`src/rtl/change_dispenser.sv`:
```
// Vend motor / nickel ejector sequencer with hopper inventory, one-deep request buffer and latched faults.
// Optional `DISPENSE_LOG_EN adds a 16-bit sales_count output.
module change_dispenser #(
    parameter int VEND_CYCLES  = 4,
    parameter int EJECT_CYCLES = 2,
    parameter int ACK_TIMEOUT  = 8,
    parameter int HOPPER_INIT  = 16,
    parameter int CNT_W        = 8
) (
    input  logic             clk,
    input  logic             rst,
    input  logic             dispense,
    input  logic [1:0]       change,
    input  logic             coin_seen,
    input  logic             refill,
    output logic             vend_motor,
    output logic             eject,
    output logic             busy,
    output logic             fault,
    output logic             pending_ovf,
    output logic [CNT_W-1:0] hopper_level,
`ifdef DISPENSE_LOG_EN
    output logic [15:0]      sales_count,
`endif
    output logic [2:0]       state_dbg_o
);

    localparam logic [2:0] IDLE     = 3'd0;
    localparam logic [2:0] VEND     = 3'd1;
    localparam logic [2:0] EJECT    = 3'd2;
    localparam logic [2:0] WAIT_ACK = 3'd3;
    localparam logic [2:0] FAULT    = 3'd4;

    localparam int TMR_MAX0 = (VEND_CYCLES > EJECT_CYCLES) ? VEND_CYCLES : EJECT_CYCLES;
    localparam int TMR_MAX  = (TMR_MAX0 > ACK_TIMEOUT) ? TMR_MAX0 : ACK_TIMEOUT;
    localparam int TMR_W    = $clog2(TMR_MAX + 1);

    localparam logic [TMR_W-1:0] T_VEND  = TMR_W'(VEND_CYCLES);
    localparam logic [TMR_W-1:0] T_EJECT = TMR_W'(EJECT_CYCLES);
    localparam logic [TMR_W-1:0] T_ACK   = TMR_W'(ACK_TIMEOUT);
    localparam logic [TMR_W-1:0] T_ONE   = TMR_W'(1);
    localparam logic [CNT_W-1:0] H_INIT  = CNT_W'(HOPPER_INIT);
    localparam logic [CNT_W-1:0] H_ONE   = CNT_W'(1);
    localparam logic [CNT_W-1:0] H_ZERO  = '0;

    logic [2:0]       state_q, state_d;
    logic [TMR_W-1:0] timer_q, timer_d;
    logic [1:0]       remaining_q, remaining_d;
    logic             pend_valid_q, pend_valid_d;
    logic [1:0]       pend_code_q, pend_code_d;
    logic             ovf_q, ovf_d;
    logic [CNT_W-1:0] hopper_q, hopper_d;
    logic             complete, consume, take_direct;

    always_comb begin
        state_d      = state_q;
        timer_d      = timer_q;
        remaining_d  = remaining_q;
        pend_valid_d = pend_valid_q;
        pend_code_d  = pend_code_q;
        ovf_d        = ovf_q;
        hopper_d     = refill ? H_INIT : hopper_q;
        complete     = 1'b0;
        consume      = 1'b0;
        take_direct  = 1'b0;

        case (state_q)
            IDLE: begin
                // A request buffered during the final busy cycle is launched from here.
                if (pend_valid_q) begin
                    complete = 1'b1;
                end else if (dispense) begin
                    take_direct = 1'b1;
                    state_d     = VEND;
                    remaining_d = change;
                    timer_d     = T_VEND;
                end
            end
            VEND: begin
                if (timer_q == T_ONE) begin
                    if (remaining_q == 2'd0) begin
                        complete = 1'b1;
                    end else if (hopper_d == H_ZERO) begin
                        state_d = FAULT;
                    end else begin
                        state_d = EJECT;
                        timer_d = T_EJECT;
                    end
                end else begin
                    timer_d = timer_q - T_ONE;
                end
            end
            EJECT: begin
                if (timer_q == T_ONE) begin
                    state_d = WAIT_ACK;
                    timer_d = T_ACK;
                end else begin
                    timer_d = timer_q - T_ONE;
                end
            end
            WAIT_ACK: begin
                if (coin_seen) begin
                    remaining_d = remaining_q - 2'd1;
                    if (!refill && hopper_q != H_ZERO) hopper_d = hopper_q - H_ONE;
                    if (remaining_d == 2'd0) begin
                        complete = 1'b1;
                    end else if (hopper_d == H_ZERO) begin
                        state_d = FAULT;
                    end else begin
                        state_d = EJECT;
                        timer_d = T_EJECT;
                    end
                end else if (timer_q == T_ONE) begin
                    // Coin not confirmed: remaining is kept so the same coin is retried.
                    state_d = FAULT;
                end else begin
                    timer_d = timer_q - T_ONE;
                end
            end
            FAULT: begin
                if (refill) begin
                    if (remaining_q != 2'd0) begin
                        state_d = EJECT;
                        timer_d = T_EJECT;
                    end else begin
                        complete = 1'b1;
                    end
                end
            end
            default: state_d = IDLE;
        endcase

        if (complete) begin
            if (pend_valid_q) begin
                consume      = 1'b1;
                state_d      = VEND;
                timer_d      = T_VEND;
                remaining_d  = pend_code_q;
                pend_valid_d = 1'b0;
            end else begin
                state_d = IDLE;
            end
        end

        // A slot freed by this cycle's launch can take a new request without overflowing.
        if (dispense && !take_direct) begin
            if (!pend_valid_q || consume) begin
                pend_valid_d = 1'b1;
                pend_code_d  = change;
            end else begin
                ovf_d = 1'b1;
            end
        end
    end

    always_ff @(posedge clk or posedge rst) begin
        if (rst) begin
            state_q      <= IDLE;
            timer_q      <= '0;
            remaining_q  <= 2'd0;
            pend_valid_q <= 1'b0;
            pend_code_q  <= 2'd0;
            ovf_q        <= 1'b0;
            hopper_q     <= H_INIT;
        end else begin
            state_q      <= state_d;
            timer_q      <= timer_d;
            remaining_q  <= remaining_d;
            pend_valid_q <= pend_valid_d;
            pend_code_q  <= pend_code_d;
            ovf_q        <= ovf_d;
            hopper_q     <= hopper_d;
        end
    end

`ifdef DISPENSE_LOG_EN
    logic [15:0] sales_q;

    always_ff @(posedge clk or posedge rst) begin
        if (rst) begin
            sales_q <= 16'd0;
        end else if (take_direct || consume) begin
            sales_q <= sales_q + 16'd1;
        end
    end

    assign sales_count = sales_q;
`endif

    assign vend_motor   = (state_q == VEND);
    assign eject        = (state_q == EJECT);
    assign busy         = (state_q != IDLE);
    assign fault        = (state_q == FAULT);
    assign pending_ovf  = ovf_q;
    assign hopper_level = hopper_q;
    assign state_dbg_o  = state_q;

endmodule

```
`config.mk`:
```
export PLATFORM = asap7
export DESIGN_NAME = change_dispenser
export DESIGN_NICKNAME = d
export VERILOG_FILES = /design/src/rtl/change_dispenser.sv
export SDC_FILE = /design/constraint.sdc
export NUM_CORES = 1
export LEC_CHECK = 0
export BUFFER_PORTS_ARGS = -buffer_cell BUFx2_ASAP7_75t_R
export CAP_MARGIN = 20
export CORE_MARGIN = 3
export CORE_UTILIZATION = 40
export CORNER = BC
export DETAILED_ROUTE_END_ITERATION = 8
export SYNTH_ARGS = -nofsm -noshare
export SYNTH_HDL_FRONTEND = slang
export SYNTH_SLANG_ARGS = --single-unit
```
`constraint.sdc`:
```
# times in ps, capacitances in fF
create_clock -name clk -period 230 [get_ports clk]
set_clock_uncertainty 10 [all_clocks]
set_input_delay 46 -clock clk [delete_from_list [all_inputs] [get_ports clk]]
set_output_delay 46 -clock clk [all_outputs]
set_load 10 [all_outputs]
```
After elaboration in Yosys (flattened, before gate mapping)
Cells that the tools add are included.

cells by class
  add/sub/neg operators = 3
  equality and inequality tests = 14
  multiplexer cells = 57
  bitwise operators = 1
  reduce and logical (&&, ||, !) cells = 17

operators with widths
  operator                                           count
  two-way mux 4 bit                                  14
  two-way mux 8 bit                                  6
  two-way mux 3 bit                                  13
  case mux 4 bit (5 select lines)                    1
  logical NOT 8 bit                                  2
  two-way mux 1 bit                                  15
  case mux 3 bit (5 select lines)                    1
  two-way mux 2 bit                                  5
  != test 3 x 1 -> 1 bit (second input constant)     3
  != test 3 bit (second input constant)              3
  AND reduction 9 bit                                1
  != test 4 bit (second input constant)              2
  nonzero test 8 bit                                 1
  subtractor 8 x 1 -> 8 bit (second input constant)  1
  == test 3 x 2 -> 1 bit (second input constant)     2
  == test 4 x 1 -> 1 bit (second input constant)     1
  logical NOT 2 bit                                  2
  case mux 1 bit (4 select lines)                    1
  case mux 2 bit (2 select lines)                    1
  AND reduction 2 bit                                2
  subtractor 4 x 1 -> 4 bit (second input constant)  1
  == test 3 x 1 -> 1 bit (second input constant)     1
  == test 3 bit (second input constant)              1
  logical NOT 1 bit                                  3
  8 further kinds                                    9

storage, ports and cells
  bits in registers = 21
  output and inout bits = 16
  word-level logic and storage cells = 99

Depth between registers and ports, before layout
Gate-level depths: netlist of the first run.

  word-level depth = 12
  gate-level depth with buffers = 7
  depth with buffers taken out = 6

Worst setup path before layout of the first run
OpenSTA, ideal clock, no wires.

  kind = reg2reg
  start point = reg state_q[2] (netlist: state_dbg_o[2])
  end point = reg state_q[2] (netlist: state_dbg_o[2])
  setup time = 15.0 ps
  data arrival time = 219.1 ps
  required time = 205.0 ps
  setup slack = -14.1 ps
  cell stages (with the launch flop) = 7
  path buffers = 0
  clock period less this slack = 244.1 ps
  cells stage by stage = DFFASRHQNx1 INVx2 AND2x4 AO32x2 AOI211x1 AO32x1 AO32x1

on the way
  word-level cells in the longest chain between the ends = 4

ends and longest elaborated chain
  element                                                       line  text
  from (decl)                                                   46    logic [2:0] state_q, state_d;
  from (signal assigned)                                        166   state_q <= state_d;
  == test 3 bit (*)                                             --
  via fault                                                     19    output logic fault,
  case mux 1 bit (4 select lines)                               67    case (state_q)
  != test 4 bit (no source line), or another cell as far along  --
  AND reduction 9 bit (no source line)                          --

The timed path passes the listed nets; every way through them passes the cells marked *.
A chain may end at the register's enable or synchronous reset.

Worst setup path after layout of the first run
  start point = reg state_q[0] (netlist: state_dbg_o[0])
  end point = reg pend_code_q[0]

on the way
  word-level cells in the longest chain between the ends = 5

ends and longest elaborated chain
  element                                                               line      text
  == test 3 bit, or another cell as far along                           67
  case mux 1 bit (4 select lines) or two-way mux 1 bit (tied branches)  67
  two-way mux 1 bit or logical NOT 1 bit (tied branches)                133, 146
  logical OR 1 bit or logical AND 1 bit (tied branches)                 147, 146
  AND reduction 2 bit (no source line) (*)                              --
  to (signal assigned)                                                  170       pend_code_q <= pend_code_d;
  to (decl)                                                             50        logic [1:0] pend_code_q, pend_code_d;

Mark *: on every way between the ends. The rest lies on a longest branch, timed or not.

==> reports/qor.csv, run 1 <==
metric;value;unit
CP max FO;5;
drt first pass iters;4;
final wirelength;585;um
ys flop type;DFFASRHQNx1;
Vias;2083;
wire length of the first global-routing pass;927;um
CTS sink cnt;21;
Final Wtd Congestion;0.548;
CP Launch Type;flop;
hold_ws;11.7;ps
n_diodes;0;
clock root buffer;BUFx2;
CTS max path bufs;2;
Worst Setup End Kind;flop;
layout cell share with drive strength beyond 1;0.397;
crit path from;state_dbg_o[0]$_DFFE_PP0P_;
Mean Syn Cell Area;0.124;um2
Die Y;13.7;um
clk slew on worst S/H paths;28;ps
Yosys warnings;1;
post-synthesis sequential area ratio;0.334;
ANT nets after route;0;
Design Area, Final;30.5;um2
row cnt;27;
Final Hold Fails;0;
Via density;6.70;
P_leak;17.8;nW
clock buffer count from CTS;3;
num ports;23;
Gate Count Post-Synth;192;
#FFs+latches synth;21;
# DRC;0;
top achievable clock speed;4.43;GHz
insertion delay to the later sink of the worst-skew pair;36;ps
status;complete, no violations;
worst min path class;primary input to async pin;
top post-synthesis cells by area;DFFASRHQNx1 33%, OR3x1 6.6%, OA21x2 6.0%;
maximum VDD drop;0.00767;V
core area;55.9;um2
post-synthesis cell area;23.8;um2
Yosys top cell by area;DFFASRHQNx1;
placed inst area;28.8;um2
CP required;244;ps
pin count of the biggest net entering global routing;16;
fin nets;265;
Max Cap Viol;0;
Yosys cell types;36;
Initial Utilization;0.426;
reg2reg start;state_dbg_o[0]$_DFFE_PP0P_;
Slew HR;0.765;
All-Layer GR Usage;0.0365;
wire length per cell;1.88;um
Crit Path Class;flop to flop;
synth cell count leaders;26 x INVx1, 21 x DFFASRHQNx1, 18 x OR3x1;
total gr overflow;0;
CP arrival;240;ps
FFs w/ async S/R, synth;1.00;
final setup fails;0;
Pins Over Slew Limit;0;
top-count cell post-synth;INVx1;
DIE WIDTH;13.7;um
Tcrit/Tclk final;0.981;
Post-CTS Hold Buffers;0;
H-tree depth;1;
CTS tree;built;
vias in the first global route;1815;
Pwr Density;40300;nW/um2
DP Wirelength;452;um
Slew @ Worst Pin;75.2;ps
Syn-to-layout area delta;28.0;%
die area;188;um2
Iter 0 DRT Violations;63;
post-synth top area share;0.334;
Final min period;226;ps
IO buf count;22;
[cell type report]
| class | count | area [um2] |
|---|---|---|
| multi-input cells | 130 | 13.8 |
| tie cells | 21 | 0.919 |
| well taps | 54 | 1.57 |
| fillers | 324 | 25.4 |
| inverters | 29 | 1.39 |
| clock buffers | 4 | 0.292 |
| flip-flops and latches | 21 | 7.96 |
| repair buffers | 52 | 4.61 |
[worst max-delay path, stage by stage (launching register included)]
cell	delay, ps
DFFASRHQNx1	50
BUFx3	19
AND2x2	17
AND2x4	15
AO32x2	32
OR4x1	37
NAND2x1	16
OA21x2	18
[final timing paths]
| path | to | slack [ps] | cells after the start |
|---|---|---|---|
| worst min register to register | pending_ovf$_DFFE_PP0P_ | 27 | 1 |
| worst min-delay path | state_dbg_o[0]$_DFFE_PP0P_ | 12 | 2 |
| worst max-delay path | pend_code_q[0]$_DFFE_PP0P_ | 4 | 7 |
| min in group clk | pend_code_q[1]$_DFFE_PP0P_ | 13 | 2 |
| worst max register to register | pend_code_q[0]$_DFFE_PP0P_ | 4 | 7 |
| max in group asynchronous | timer_q[0]$_DFF_PP0_ | 147 | 3 |
[timing repair]
| item | CTS | global route |
|---|---|---|
| setup buffers | 3 | 7 |
| cloned | 0 | 1 |
| endpoints found under the setup margin | 3 | 3 |
| gates resized for setup | 4 | 9 |
[kinds of logic after synthesis]
kind of cell / count (synthesis) / share of synthesized area
AOI/OAI and AO/OA: 59 / 0.286
xor gates and xnor gates: 3 / 0.0202
buffers and inverters: 40 / 0.0912
DFF: 21 / 0.334
other: 1 / 0.00184
and+or+nand+nor: 68 / 0.267
[routing by layer]
| layer | GRT usage | wire, um | vias up |
|---|---|---|---|
| M7 | 0 | 0 | - |
| M6 | 0 | 0 | 0 |
| M5 | 0.00690 | 10 | 0 |
| M4 | 0.0169 | 77 | 13 |
| M3 | 0.0616 | 258 | 126 |
| M2 | 0.0922 | 238 | 1149 |
| M1 | - | - | 795 |
[registers in the layout (all words and copies together), names as in the netlist]
signal	cells
timer_q	4
remaining_q	2
pend_valid_q	1
pend_code_q	2
pending_ovf	1
state_dbg_o	3
hopper_level	8
[cells in the final DEF, fill, tap and decap left out, types with 4 or more instances in the layout]
master	count
OR3x1	18
OR4x1	4
NAND2x1	7
AND2x2	7
BUFx2	24
OA211x2	8
BUFx3	26
DFFASRHQNx1	21
TIEHIx1	21
INVx1	24
AND3x1	8
AO21x1	15
BUFx6f	6
OA21x2	14
AND4x1	8
NOR2x1	7
AO32x1	4
[where the power goes]
group	leakage (nW)	internal (W)	switching, W
Clock	0.174	0.0000234	0.0000451
Combinational	15.3	0.000448	0.000478
Sequential	2.38	0.000193	0.0000427
Total	17.8	0.000664	0.000565
[stage by stage]
stage               instances  TNS [ps]  setup WS, ps  utilization  power, W
finish                    311         0          4.27        0.546   0.00123
floorplan                 212     -9.29         -6.05            -  0.000953
CTS                       303    -0.648        -0.648        0.527   0.00118
detailed placement        296         0          11.6        0.515   0.00109
global placement          296         0          10.0        0.515   0.00109
global route              311    -0.125        -0.125        0.546   0.00128
No activity file was read; power rests on OpenSTA's default activity.
==> run 2, diff against run 1 <==
Settings changed: CTS_BUF_LIST from default to BUFx16f_ASAP7_75t_R.
==> run 2 against run 1 <==
  * Non-clock buffer count down 8
  * Critical path depth decreased by 3
  * Sequential share of layout area increased by 0.37 points
  * Via count fell by 4.0%
  * First-iteration DRC count fell by 14%
  * Routed wire length decreased by 1.9%
  * Critical path type is now flop to output pin
  * Largest cell class unchanged
==> reports/qor.csv, run 2 (same netlist as run 1, synthesis figures left out) <==
metric;value;unit
Iter 0 DRT Violations;54;
Via density;6.60;
Die Y;13.7;um
Slew @ Worst Pin;75.0;ps
Tcrit/Tclk final;0.973;
total gr overflow;0;
Syn-to-layout area delta;26.3;%
final setup fails;0;
Pwr Density;42500;nW/um2
Crit Path Class;flop to output pin;
die area;188;um2
vias in the first global route;1838;
worst min path class;primary input to async pin;
Initial Utilization;0.426;
Final Wtd Congestion;0.548;
commonest cells after routing, fill and taps aside;26 x INVx1, 22 x BUFx3, 21 x DFFASRHQNx1, 21 x TIEHIx1, 21 x BUFx2;
All-Layer GR Usage;0.0371;
layout cell share with drive strength beyond 1;0.365;
Post-CTS Hold Buffers;0;
Pins Over Slew Limit;0;
most common cell after layout, fill and taps aside;INVx1;
CP Launch Type;flop;
clk slew on worst S/H paths;9;ps
CTS sink cnt;21;
wire length per cell;1.89;um
drt first pass iters;2;
CP max FO;12;
pin count of the biggest net entering global routing;16;
core area;55.9;um2
Layout fillers;321;
top achievable clock speed;4.47;GHz
maximum VDD drop;0.00835;V
DP Wirelength;452;um
clock root buffer;BUFx16f;
total power;0.00128;W
n_diodes;0;
insertion delay to the later sink of the worst-skew pair;29;ps
Worst Setup End Kind;output pin;
CP required;174;ps
wire length of the first global-routing pass;933;um
H-tree depth;1;
Final min period;224;ps
RSZ-0062 raised after global routing;no;
status;complete, no violations;
num ports;23;
IO buf count;22;
final wirelength;574;um
ANT nets after route;0;
# DRC;0;
DIE WIDTH;13.7;um
P_leak;17.4;nW
Max Cap Viol;0;
CTS max path bufs;2;
Largest register FFs;8;
CTS tree;built;
Final Hold Fails;0;
fin nets;257;
clock buffer count from CTS;3;
row cnt;27;
Slew HR;0.766;
pre-CTS setup slack;11.6;ps
Worst Setup Slack, final;6.20;ps
Vias;1999;
CP arrival;168;ps
==> run 2: cell count changes in the layout (fill, tap and decap cells not counted) <==
cell / delta
BUFx2: -3
AND3x1: +1
BUFx3: -4
INVx2: -1
INVx1: +2
AND3x4: -1
BUFx6f: -5
BUFx16f: +3
==> run 2: worst paths after layout <==
check | startpoint | endpoint | slack, ps | cells past startpoint
min in group clk | change[1] | pend_code_q[1]$_DFFE_PP0P_ | 23 | 2
worst min-delay path | rst | state_dbg_o[0]$_DFFE_PP0P_ | 22 | 2
worst min register to register | pending_ovf$_DFFE_PP0P_ | pending_ovf$_DFFE_PP0P_ | 27 | 1
worst max register to register | state_dbg_o[1]$_DFFE_PP0P_ | pend_code_q[0]$_DFFE_PP0P_ | 7 | 7
max in group asynchronous | rst | timer_q[3]$_DFF_PP0_ | 138 | 3
worst max-delay path | state_dbg_o[1]$_DFFE_PP0P_ | vend_motor | 6 | 4
==> run 2: cell type report <==
cell class                      instances  area (um2)  area share
Tap cell                               54        1.57      0.0524
Multi-Input combinational cell        130        13.6       0.454
Timing Repair Buffer                   44        3.60       0.120
Clock buffer                            3       0.962      0.0320
Inverter                               29        1.37      0.0456
Clock inverter                          1      0.0437     0.00145
Tie cell                               21       0.919      0.0305
Sequential cell                        21        7.96       0.265
==> run 2: power breakdown <==
| part | internal (W) | total, W | switching [W] |
|---|---|---|---|
| Combinational | 0.000403 | 0.000869 | 0.000466 |
| Clock | 0.000120 | 0.000175 | 0.0000554 |
| Sequential | 0.000195 | 0.000235 | 0.0000406 |
| Total | 0.000718 | 0.00128 | 0.000562 |
==> run 2: per-layer routing <==
layer  vias to the layer above  global-route usage  wire [um]  part of all wire
M1                         779                   -          -                 -
M2                        1106              0.0916        247              0.43
M3                         102              0.0622        246              0.43
M4                          12              0.0181         69              0.12
M5                           0             0.00879         10             0.017
M6                           0                   0          0                 0
M7                           -                   0          0                 0
==> run 2: metrics by stage <==
| stage | cell area, um2 | setup TNS, ps | instances | util | hold WS, ps |
|---|---|---|---|---|---|
| detailed placement | 28.8 | 0 | 296 | 0.515 | 27.5 |
| finish | 30.1 | 0 | 303 | 0.538 | 21.7 |
| global route | 30.1 | 0 | 303 | 0.538 | 22.4 |
| global placement | 28.8 | 0 | 296 | 0.515 | 27.5 |
| CTS | 30.1 | 0 | 303 | 0.538 | 22.0 |
| floorplan | 24.8 | -9.29 | 212 | - | 25.9 |
==> run 2: critical path, cell delays in order, from the launching register on <==
cell,delay [ps]
DFFASRHQNx1,45
BUFx6f,20
AND3x1,26
BUFx3,18
BUFx2,26
==> run 2: what timing repair did <==
item                       CTS  global route
setup endpoints to repair    3             1
setup buffers                3             0
gates resized for setup      0             1
==> run 3, diff against run 2 <==
Settings changed: BUFFER_PORTS_ARGS -buffer_cell BUFx2_ASAP7_75t_R to -buffer_cell BUFx4_ASAP7_75t_R.
==> run 3 against run 2 <==
  * Worst hold slack gained 6.2 ps
  * Sequential share of layout area is 1.0 points lower
  * First-iteration DRC count rose by 30%
  * Largest power group unchanged
==> reports/qor.csv, run 3 (same netlist as run 1, synthesis figures left out) <==
metric;value;unit
reg2reg setup slack;7;ps
DIE WIDTH;13.7;um
Logic pwr share;0.694;
IO buf count;22;
M3 Wirelength;283;um
maximum VDD drop;0.00775;V
WL M4;75;um
Slew @ Worst Pin;86.0;ps
reg2reg start;state_dbg_o[0]$_DFFE_PP0P_;
CP max FO;12;
CP Launch Type;flop;
ANT nets after route;0;
Net Sw Power;0.000573;W
CP required;174;ps
n_diodes;0;
num ports;23;
insertion delay to the later sink of the worst-skew pair;30;ps
P_leak;18.8;nW
drt first pass iters;4;
Seq pwr share;0.173;
Initial Utilization;0.426;
wire length per cell;1.95;um
Final Wtd Congestion;0.567;
hold_ws;27.9;ps
core area;55.9;um2
switching share of power;0.430;
final setup fails;0;
Int Pwr;0.000758;W
Vias;2110;
H-tree depth;1;
CTS max path bufs;2;
clock root buffer;BUFx16f;
worst min path class;primary input to flop;
Hold Path Depth;2;
CTS tree;built;
Crit Path Class;flop to output pin;
layout cell share with drive strength beyond 1;0.390;
row cnt;27;
clock share of power;0.133;
Design Area, Final;31.3;um2
clock buffer count from CTS;3;
WL M2;231;um
end of the worst register-to-register path;pend_code_q[0]$_DFFE_PP0P_;
Layout Cells excl Fill;308;
WHS Endpoint;pend_code_q[1]$_DFFE_PP0P_;
fin nets;262;
Largest register FFs;8;
Pwr Density;42600;nW/um2
R2R depth;7;
die area;188;um2
Fin Setup TNS;0;ps
final wirelength;601;um
Max Cap Viol;0;
Slew HR;0.731;
DP Wirelength;485;um
area occupied by multi-input gates;13.7;um2
placed instance count;299;
wire length of the first global-routing pass;955;um
Die Y;13.7;um
commonest cells after routing, fill and taps aside;25 x INVx1, 25 x BUFx3, 21 x DFFASRHQNx1, 21 x TIEHIx1, 21 x BUFx4;
Final min period;225;ps
Layout fillers;332;
Worst Setup End Kind;output pin;
status;complete, no violations;
CP arrival;169;ps
HP Start;change[1];
Pins Over Slew Limit;0;
placed inst area;29.7;um2
RSZ-0062 raised after global routing;no;
# DRC;0;
All-Layer GR Usage;0.0377;
Tcrit/Tclk final;0.977;
vias in the first global route;1933;
Final Hold Fails;0;
pin count of the biggest net entering global routing;16;
CTS sink cnt;21;
total gr overflow;0;
top achievable clock speed;4.45;GHz
Syn-to-layout area delta;31.2;%
Storage cell area;7.96;um2
clk slew on worst S/H paths;9;ps
Iter 0 DRT Violations;70;
Via density;6.85;
run 3: changes by cell type in the layout (fill, tap and decap cells not counted), moves of 2 or more:
| cell | delta |
|---|---|
| AND3x2 | +2 |
| BUFx4 | +21 |
| AND3x1 | -2 |
| BUFx2 | -21 |
| BUFx3 | +3 |
run 3: worst max path at each step:
| stage | startpoint | end | slack [ps] | cells past startpoint |
|---|---|---|---|---|
| floorplan | state_dbg_o[1]$_DFFE_PP0P_ | state_dbg_o[2]$_DFFE_PP0P_ | -6 | 6 |
| global placement | state_dbg_o[0]$_DFFE_PP0P_ | pend_code_q[0]$_DFFE_PP0P_ | 7 | 6 |
| detailed placement | state_dbg_o[0]$_DFFE_PP0P_ | pend_code_q[0]$_DFFE_PP0P_ | 3 | 6 |
| CTS | state_dbg_o[1]$_DFFE_PP0P_ | busy | 3 | 5 |
| global route | state_dbg_o[1]$_DFFE_PP0P_ | busy | 0.4 | 5 |
| finish | state_dbg_o[1]$_DFFE_PP0P_ | busy | 5 | 5 |
run 3: stage by stage:
step | total power, W | setup slack, ps | utilization
finish | 0.00133 | 5.18 | 0.559
floorplan | 0.000953 | -6.05 | -
CTS | 0.00133 | 2.78 | 0.558
global route | 0.00137 | 0.378 | 0.559
global placement | 0.00112 | 6.56 | 0.531
detailed placement | 0.00113 | 3.24 | 0.531
run 3: power groups by stage:
stage / Clock [W] / Sequential (W) / Combinational (W)
after floorplan: 0 / 0.000243 / 0.000710
after global placement: 0 / 0.000244 / 0.000876
after detailed placement: 0 / 0.000246 / 0.000882
after CTS: 0.000177 / 0.000231 / 0.000922
after global routing: 0.000183 / 0.000234 / 0.000957
final: 0.000176 / 0.000230 / 0.000924
run 3: per-layer routing:
metal | vias up | GRT usage | part of all wire
M7 | - | 0 | 0
M6 | 0 | 0 | 0
M5 | 0 | 0.00816 | 0.018
M4 | 12 | 0.0179 | 0.12
M3 | 136 | 0.0728 | 0.47
M2 | 1173 | 0.0831 | 0.38
M1 | 789 | - | -
run 3: final cells by class:
class | instances | area share
timing repair buffer | 49 | 0.152
tie | 21 | 0.0294
clock buffer | 3 | 0.0308
inverter | 29 | 0.0438
sequential | 21 | 0.255
tap | 54 | 0.0504
multi-input combinational | 130 | 0.437
clock inverter | 1 | 0.00187
run 3: worst max-delay path: stages (launching register included):
cell and delay (ps):
DFFASRHQNx1 45, BUFx6f 19, AND3x2 26, BUFx3 17, INVx1 6, BUFx4 25
run 3: repair_timing:
action / 4_1_cts / 5_1_grt
hold buffers: 0 / 0
setup buffers: 5 / 0
resized for setup: 0 / 3
setup endpoints to repair: 3 / 2
